### src/rtl/ff_equiv_pkg.sv
// Shared types and helpers for the flop-mapping equivalence monitor.
package ff_equiv_pkg;

  // Monitor sequencing: idle, warm-up (samples ignored), compare window, verdict hold.
  typedef enum logic [1:0] {
    ST_IDLE   = 2'd0,
    ST_WARMUP = 2'd1,
    ST_RUN    = 2'd2,
    ST_DONE   = 2'd3
  } state_t;

  // Working width for the generic saturating increment; callers cast in and out.
  localparam int unsigned SAT_W = 64;

  // Increment v, but stick at the all-ones value of a w-bit counter.
  function automatic logic [SAT_W-1:0] sat_inc(input logic [SAT_W-1:0] v,
                                               input int unsigned      w);
    logic [SAT_W-1:0] maxv;
    if (w >= SAT_W) maxv = '1;
    else            maxv = (SAT_W'(1) << w) - SAT_W'(1);
    return (v >= maxv) ? v : v + SAT_W'(1);
  endfunction

endpackage

### src/rtl/mism_counter.sv
// One candidate lane: compare against the reference, count mismatching
// samples with saturation, and keep a sticky fail flag.
module mism_counter
  import ff_equiv_pkg::*;
#(
  parameter int WIDTH = 4,
  parameter int CNTW  = 16
) (
  input  logic             clk,
  input  logic             r,
  input  logic             clear,
  input  logic             en,
  input  logic [WIDTH-1:0] q_ref,
  input  logic [WIDTH-1:0] q_cand,
  output logic             mism,
  output logic             fail,
  output logic [CNTW-1:0]  count
);

  // Any differing bit makes the whole sample a mismatch for this lane.
  assign mism = (q_cand != q_ref);

  // Count and flag mismatches only while the top enables a compare sample.
  always_ff @(posedge clk or negedge r) begin
    if (!r) begin
      count <= '0;
      fail  <= 1'b0;
    end else if (clear) begin
      count <= '0;
      fail  <= 1'b0;
    end else if (en && mism) begin
      count <= CNTW'(sat_inc(SAT_W'(count), CNTW));
      fail  <= 1'b1;
    end
  end

endmodule

### src/rtl/ff_equiv_monitor.sv
// Clocked equivalence monitor: compares several candidate flop-output
// vectors against a reference over a fixed window after a warm-up, and
// holds a sticky per-candidate verdict until restarted.
module ff_equiv_monitor
  import ff_equiv_pkg::*;
#(
  parameter int WIDTH      = 4,
  parameter int NCAND      = 4,
  parameter int CNTW       = 16,
  parameter int WARMUP     = 3,
  parameter int RUN_CYCLES = 1000,
  localparam int CW        = (NCAND > 1) ? $clog2(NCAND) : 1
) (
  input  logic                  clk,
  input  logic                  r,
  input  logic                  start,
  input  logic                  valid,
  input  logic [WIDTH-1:0]      q_ref,
  input  logic [NCAND*WIDTH-1:0] q_cand,
  output logic                  busy,
  output logic                  done,
  output logic                  pass,
  output logic [NCAND-1:0]      fail_mask,
  output logic [NCAND*CNTW-1:0] mism_count,
  output logic [CNTW-1:0]       sample_count,
  output logic [CNTW-1:0]       first_fail_idx,
  output logic [CW-1:0]         first_fail_cand
);

  // Terminal counts; the warm-up one is only consulted when WARMUP > 0.
  localparam logic [CNTW-1:0] WU_LAST  = CNTW'((WARMUP > 0) ? WARMUP - 1 : 0);
  localparam logic [CNTW-1:0] RUN_LAST = CNTW'(RUN_CYCLES - 1);
  localparam state_t          ST_FIRST = (WARMUP > 0) ? ST_WARMUP : ST_RUN;

  state_t           state, state_nxt;
  logic             clr;
  logic             warm_en;
  logic             run_en;
  logic [CNTW-1:0]  warm_cnt;
  logic [NCAND-1:0] mism_vec;
  logic [CW-1:0]    first_k;

  // Next-state and per-cycle control strobes.
  always_comb begin
    state_nxt = state;
    clr       = 1'b0;
    warm_en   = 1'b0;
    run_en    = 1'b0;
    case (state)
      ST_IDLE, ST_DONE: begin
        // The sample presented alongside start is never consumed.
        if (start) begin
          clr       = 1'b1;
          state_nxt = ST_FIRST;
        end
      end
      ST_WARMUP: begin
        if (valid) begin
          warm_en = 1'b1;
          if (warm_cnt == WU_LAST) state_nxt = ST_RUN;
        end
      end
      ST_RUN: begin
        if (valid) begin
          run_en = 1'b1;
          if (sample_count == RUN_LAST) state_nxt = ST_DONE;
        end
      end
      default: state_nxt = ST_IDLE;
    endcase
  end

  // State register.
  always_ff @(posedge clk or negedge r) begin
    if (!r) state <= ST_IDLE;
    else    state <= state_nxt;
  end

  // One compare/count lane per candidate.
  for (genvar k = 0; k < NCAND; k++) begin : g_lane
    mism_counter #(
      .WIDTH (WIDTH),
      .CNTW  (CNTW)
    ) u_lane (
      .clk    (clk),
      .r      (r),
      .clear  (clr),
      .en     (run_en),
      .q_ref  (q_ref),
      .q_cand (q_cand[k*WIDTH +: WIDTH]),
      .mism   (mism_vec[k]),
      .fail   (fail_mask[k]),
      .count  (mism_count[k*CNTW +: CNTW])
    );
  end

  // Priority select: lowest-index candidate mismatching on this sample.
  always_comb begin
    first_k = '0;
    for (int k = NCAND - 1; k >= 0; k--) begin
      if (mism_vec[k]) first_k = CW'(k);
    end
  end

  // Warm-up and sample counters plus first-fail capture; an empty fail_mask
  // means no earlier mismatch in this sequence.
  always_ff @(posedge clk or negedge r) begin
    if (!r) begin
      warm_cnt        <= '0;
      sample_count    <= '0;
      first_fail_idx  <= '0;
      first_fail_cand <= '0;
    end else if (clr) begin
      warm_cnt        <= '0;
      sample_count    <= '0;
      first_fail_idx  <= '0;
      first_fail_cand <= '0;
    end else begin
      if (warm_en) warm_cnt <= warm_cnt + CNTW'(1);
      if (run_en) begin
        sample_count <= sample_count + CNTW'(1);
        if ((|mism_vec) && !(|fail_mask)) begin
          first_fail_idx  <= sample_count;
          first_fail_cand <= first_k;
        end
      end
    end
  end

  assign busy = (state == ST_WARMUP) || (state == ST_RUN);
  assign done = (state == ST_DONE);
  assign pass = done && !(|fail_mask);

endmodule

### config.mk
export PLATFORM = asap7
export DESIGN_NAME = ff_equiv_monitor
export DESIGN_NICKNAME = d
export VERILOG_FILES = /design/src/rtl/ff_equiv_pkg.sv /design/src/rtl/mism_counter.sv /design/src/rtl/ff_equiv_monitor.sv
export SDC_FILE = /design/constraint.sdc
export NUM_CORES = 1
export LEC_CHECK = 0
export ABC_AREA = 1
export BUFFER_PORTS_ARGS = -buffer_cell BUFx2_ASAP7_75t_R
export CORE_MARGIN = 1.5
export CORE_UTILIZATION = 45
export CORNER = TC
export DETAILED_ROUTE_END_ITERATION = 12
export HOLD_SLACK_MARGIN = 6.0
export PLACE_DENSITY = 0.63
export SYNTH_ARGS = -nofsm -noshare
export SYNTH_HDL_FRONTEND = slang
export SYNTH_SLANG_ARGS = --single-unit
### constraint.sdc
# times in ps, capacitances in fF
create_clock -name clk -period 480 [get_ports clk]
set_clock_uncertainty 15 [all_clocks]
set_input_delay 48 -clock clk [delete_from_list [all_inputs] [get_ports clk]]
set_output_delay 48 -clock clk [all_outputs]
set_load 2 [all_outputs]
==> reports/results.ini, run 1 <==
[worst_setup_path]
path_class = register to register
r2r-start = state[1]
r2r_cells = 8
crit_path_start_kind = register
cp.arrival_ps = 446
regToRegSetupSlack_ps = 80
crit_fanout = 17
cp-end-kind = register
r2r-end = first_fail_idx[11]
required_ps = 526

[floorplanning]
initial_core_util_pct = 46.2
die_w_um = 19.6
num_rows = 60
core_um2 = 268
die_h_um = 19.6
dieArea_um2 = 383
pin_count = 129

[layout]
fin_nets = 1244
drive_gt1_share_pct = 21.7
diodes = 0
stdcell_area_um2 = 146
nFillCells = 1546
area_delta_synth_final_pct = 18.1
utilization_pct = 54.5

[routing]
dr_wl_m3_mm = 1.24
wl_m2_mm = 1.02
drt-pass1-iter-count = 3
drt_wl_total_mm = 2.57
num_vias = 8911
drc = 0
wl_per_cell_um = 1.90
ant_nets = 0
viasPerCell = 6.60
wl_m4_um = 223
drt_iter0_markers = 234

[clock_network]
hold_buffers = 7
clockRootBuffer = BUFx4
clock_latency_ps = 84
numCtsBuffers = 17
ctsResizeCount = 0
path_clk_slew_ps = 14
cts_buffer_depth = 2
cts_tree = done
cts_sinks = 120
htree_levels = 4
cts_setup_buffers = 0

[synthesis]
synth_fa_ha_area_share_pct = 0
yosysTopAreaCell = DFFASRHQNx1
yosys_warnings = 1
netlist_area_um2 = 124
synthSimpleGateAreaFrac_pct = 32.2
ys_ff_latch = 120
synth-compound-area-share_pct = 18.1
async_flop_share_pct = 100
syn_avg_cell_area_um2 = 0.128
synth_comb_area_leader = simple AND/OR/NAND/NOR gates
ys_seq_area_share_pct = 36.8
netlist.area_leader.share_pct = 36.8
netlist_instances = 966
synth_cell_type_count = 32
yosys-top-cells-area = DFFASRHQNx1, NAND2x1, OAI21x1
synth_xor_area_share_pct = 5.19
ys.flop_type = DFFASRHQNx1
synth.most_common_cell = NAND2x1
yosys-top-cells-count = NAND2x1, INVx1, DFFASRHQNx1, OAI21x1, NOR2x1

[placed_design]
place_area_um2 = 140
port_buffers = 128
hpwl_mm = 1.94
place_ws_ps = 77.9
gp_congestion = 0.541

[timing]
setup_viol = 0
fin_crit_ps = 400
hold_slack_ps = 8.68
slew_violations = 0
finalHoldViolCount = 0
fmax_mhz = 2500
slew_headroom_pct = 42.0
setup_slack_ps = 80.1
post-route-period-util_pct = 83.3
worst_slew_pin_slew_ps = 186
setup_tns_ps = 0
rsz0062_at_grt = no

[grt]
grt_max_degree = 38
grt_pass1_wl_mm = 4.10
grt_usage_pct = 8.13
grt_pass1_vias = 8108
grt_overflow = 0

[power_and_ir_drop]
p_sw_mw = 0.572
switching_share_pct = 46.5
power_density_mw_per_mm2 = 8420
peakVddDrop_v = 0.00501
combPwrFrac_pct = 47.4
share_seq_of_total_power_pct = 25.3
p_int_mw = 0.657
cellLeakagePower_nw = 112
clkPwrFrac_pct = 27.3

[min_path]
worstHoldPathType = input port to register
hold_depth = 4
hold_start = valid
holdPathEnd = warm_cnt[1]

[job]
maxCapViolCount = 0

[status]
status = finished clean

[cell families (layout without fill, tap and decap cells)]
| family | count (synthesis) | after routing |
|---|---|---|
| AO/OA/AOI/OAI | 199 | 199 |
| XOR/XNOR | 40 | 40 |
| buffers and inverters | 185 | 331 |
| flip-flops | 120 | 120 |
| other | 1 | 120 |
| AND/OR/NAND/NOR | 421 | 421 |
[how the worst max path moves through the flow]
stage | from | end | slack (ps)
finish | state[1] | first_fail_idx[11] | 80
global route | state[1] | first_fail_idx[6] | 65
CTS | state[1] | first_fail_idx[11] | 78
detailed placement | g_lane[2].u_lane.count[0] | g_lane[2].u_lane.count[1] | 78
global placement | state[1] | first_fail_idx[6] | 86
floorplan | state[0] | first_fail_idx[10] | 117
[layout make-up]
type | count | area [µm²] | area share [%]
Multi-Input combinational cell | 660 | 68.5 | 46.9
Tap cell | 120 | 3.50 | 2.40
Clock inverter | 4 | 0.335 | 0.230
Clock buffer | 26 | 4.96 | 3.40
Timing Repair Buffer | 152 | 11.4 | 7.81
Tie cell | 120 | 5.25 | 3.60
Sequential cell | 120 | 45.5 | 31.2
Inverter | 149 | 6.55 | 4.48
[through the flow]
stage | cells | power, mW
after global routing | 1351 | 1.28
after detailed placement | 1314 | 0.904
after CTS | 1351 | 1.24
after floorplan | 1085 | 0.802
final | 1351 | 1.23
after global placement | 1314 | 0.902
[critical path, cell delays in order, from the launching register on]
cell and delay, ps:
DFFASRHQNx1 84, XNOR2x2 59, NAND2x2 48, NAND3x2 48, NOR2x1 18, AOI21x1 14, BUFx3 40, NAND2x1 23
NAND2x2 17
[layout by cell type, fill, tap and decap left out]
cell type    count
OAI21x1        119
INVx3            2
AND2x2          21
AO21x1          40
AND4x1          14
OR4x1           11
BUFx10          20
OR3x1           12
BUFx2          135
AOI21x1         22
NOR3x2           1
BUFx8            4
OR2x2            1
XOR2x2          28
NOR3x1           3
AOI211x1         5
AND5x1           1
BUFx4            1
OAI22x1          3
NOR2x1         118
XNOR2x2         12
INVx5            1
NAND2x2          7
NOR2x2           2
OA21x2           7
BUFx6f           1
TIEHIx1        120
INVx2            2
NAND3x2          1
BUFx3           17
AND3x1          30
NAND3x1         19
OA211x2          3
INVx1          147
NAND2x1        180
DFFASRHQNx1    120
INVx4            1
[state kept, by name, summed over array words and instances, names as in the netlist]
name / flops
state: 2
g_lane.u_lane.count: 64
sample_count: 16
first_fail_cand: 2
first_fail_idx: 16
warm_cnt: 16
g_lane.u_lane.fail: 4
[power by group through the flow]
stage                     sequential (mW)  combinational, mW  clock [mW]
after floorplan                     0.302              0.499           0
after global placement              0.315              0.587           0
after detailed placement            0.315              0.588           0
after CTS                           0.311              0.590       0.340
after global routing                0.315              0.617       0.351
final                               0.311              0.583       0.335
[layer usage]
| metal | part of all wire (%) | GRT usage (%) | up-vias |
|---|---|---|---|
| M1 | - | - | 3437 |
| M2 | 40 | 19.0 | 4982 |
| M3 | 48 | 16.2 | 411 |
| M4 | 8.7 | 2.65 | 79 |
| M5 | 3.3 | 2.02 | 2 |
| M6 | 0 | 0 | 0 |
| M7 | 0 | 0 | - |
(Power assumes the default switching activity.)
==> inputs of run 2 (changes only) <==
--- a/config.mk
+++ b/config.mk
@@ -12,7 +12,7 @@
 export CORNER = TC
 export DETAILED_ROUTE_END_ITERATION = 12
 export HOLD_SLACK_MARGIN = 6.0
-export PLACE_DENSITY = 0.63
+export PLACE_DENSITY = 0.66
 export SYNTH_ARGS = -nofsm -noshare
 export SYNTH_HDL_FRONTEND = slang
 export SYNTH_SLANG_ARGS = --single-unit
==> constraint.sdc (replaced) <==
# times in ps, capacitances in fF
create_clock -name clk -period 335 [get_ports clk]
set_clock_uncertainty 15 [all_clocks]
set_input_delay 33.5 -clock clk [delete_from_list [all_inputs] [get_ports clk]]
set_output_delay 33.5 -clock clk [all_outputs]
set_load 2 [all_outputs]
==> run 2 against run 1 <==
  * Power rose by 50%
  * Clock power is 39% higher
  * Non-clock buffer count increased by 34
  * Maximum frequency is 22% higher
  * Setup slack worse by 73 ps
  * Largest power group unchanged
==> reports/results.ini, run 2 (synthesis gave the netlist of run 1 again) <==
[status]
status = finished clean

[worst_setup_path]
cp-end-kind = register
crit_fanout = 17
crit_slowest_cell = DFFASRHQNx1
crit_top_cell = NAND2x2
r2r-end = first_fail_idx[10]
critPathMaxStageDelay_ps = 71
crit_chain = BUFx3 > XNOR2x2 > NAND2x2 > NAND3x2 > NOR2x1 > AOI21x1 > BUFx6f > NAND2x1 > NAND2x2
r2r_cells = 9
regToRegSetupSlack_ps = 7
required_ps = 382
cp.arrival_ps = 375
crit_path_start_kind = register
path_class = register to register
r2r-start = state[0]

[routing]
dr_wl_m3_mm = 1.32
num_vias = 9050
wl_per_cell_um = 1.86
wl_m2_mm = 1.02
wl_m4_um = 160
drt-pass1-iter-count = 4
drt_wl_total_mm = 2.58
drt_iter0_markers = 149
ant_nets = 0
drc = 0
viasPerCell = 6.52

[timing]
worst_slew_pin_slew_ps = 151
rsz0062_at_grt = yes
fin_crit_ps = 328
hold_slack_ps = 9.60
post-route-period-util_pct = 98.0
finalHoldViolCount = 0
setup_viol = 0
slew_headroom_pct = 52.8
slew_violations = 0
fmax_mhz = 3050
setup_tns_ps = 0

[clock_network]
clockRootBuffer = BUFx4
clock_latency_ps = 84
cts_buffer_depth = 2
cts_tree = done
cts_sinks = 120
htree_levels = 4
numCtsBuffers = 17
path_clk_slew_ps = 15

[grt]
grt_max_degree = 32
grt_overflow = 0
grt_pass1_wl_mm = 4.19
grt_pass1_vias = 8460
grt_usage_pct = 8.24

[floorplanning]
core_um2 = 268
initial_core_util_pct = 46.2
dieArea_um2 = 383
die_w_um = 19.6
num_rows = 60
die_h_um = 19.6
pin_count = 129

[layout]
layout_common_cells = NAND2x1, INVx1, BUFx2
top_register = g_lane.u_lane.count
largest_reg_flops = 64
fin_nets = 1278
diodes = 0
final_common_cell = NAND2x1
drive_gt1_share_pct = 25.0
area_delta_synth_final_pct = 21.7

[placed_design]
hpwl_mm = 1.96
port_buffers = 128
gp_congestion = 0.562

[job]
maxCapViolCount = 0

[min_path]
worstHoldPathType = input port to asynchronous set/reset pin

[power_and_ir_drop]
peakVddDrop_v = 0.00428
power_density_mw_per_mm2 = 12300
total_power_mw = 1.85
cellLeakagePower_nw = 118

==> run 2: power breakdown <==
part           switching, mW  internal (mW)
clock network          0.189          0.276
registers             0.0693          0.368
logic                  0.603          0.342
==> run 2: per-layer routing <==
layer	part of all wire [%]	track usage, %
M4	6.2	1.77
M3	51	17.1
M7	0	0
M2	39	19.1
M6	0	0
M5	3.5	2.19
==> run 2: area by class of cell <==
type	count	area, µm²
Fill cell	1521	117
Multi-Input combinational cell	660	69.3
Sequential cell	120	45.5
Timing Repair Buffer	186	15.1
Inverter	149	6.60
Tie cell	120	5.25
Clock buffer	24	4.37
Tap cell	120	3.50
Clock inverter	8	0.729
==> run 2: timing repair <==
action	4_1_cts	5_1_grt
resized for setup	0	4
hold endpoints to repair	45	0
hold buffers	8	0
setup endpoints to repair	0	44
setup buffers	0	9
==> run 2: how the worst max path moves through the flow <==
stage,startpoint,to
global placement,g_lane[0].u_lane.count[0],g_lane[0].u_lane.count[3]
floorplan,state[1],first_fail_idx[10]
finish,state[0],first_fail_idx[10]
CTS,g_lane[0].u_lane.count[0],g_lane[0].u_lane.count[13]
detailed placement,g_lane[0].u_lane.count[0],g_lane[0].u_lane.count[9]
global route,state[0],first_fail_idx[11]
==> run 2: stage by stage <==
stage	area, µm²	worst slack, ps	cells	util (%)
global placement	143	9.01	1338	53.6
global route	150	-3.17	1387	56.1
floorplan	129	-7.16	1085	-
CTS	149	4.65	1378	55.7
finish	150	6.79	1387	56.1
detailed placement	143	4.00	1338	53.6
==> run 2: worst max-delay path, delay by kind of cell (launching register included) <==
family	cells	cell delay (ps)
flops	1	71
compound gates	1	15
simple gates	5	105
buf+inv	2	57
xor+xnor	1	33
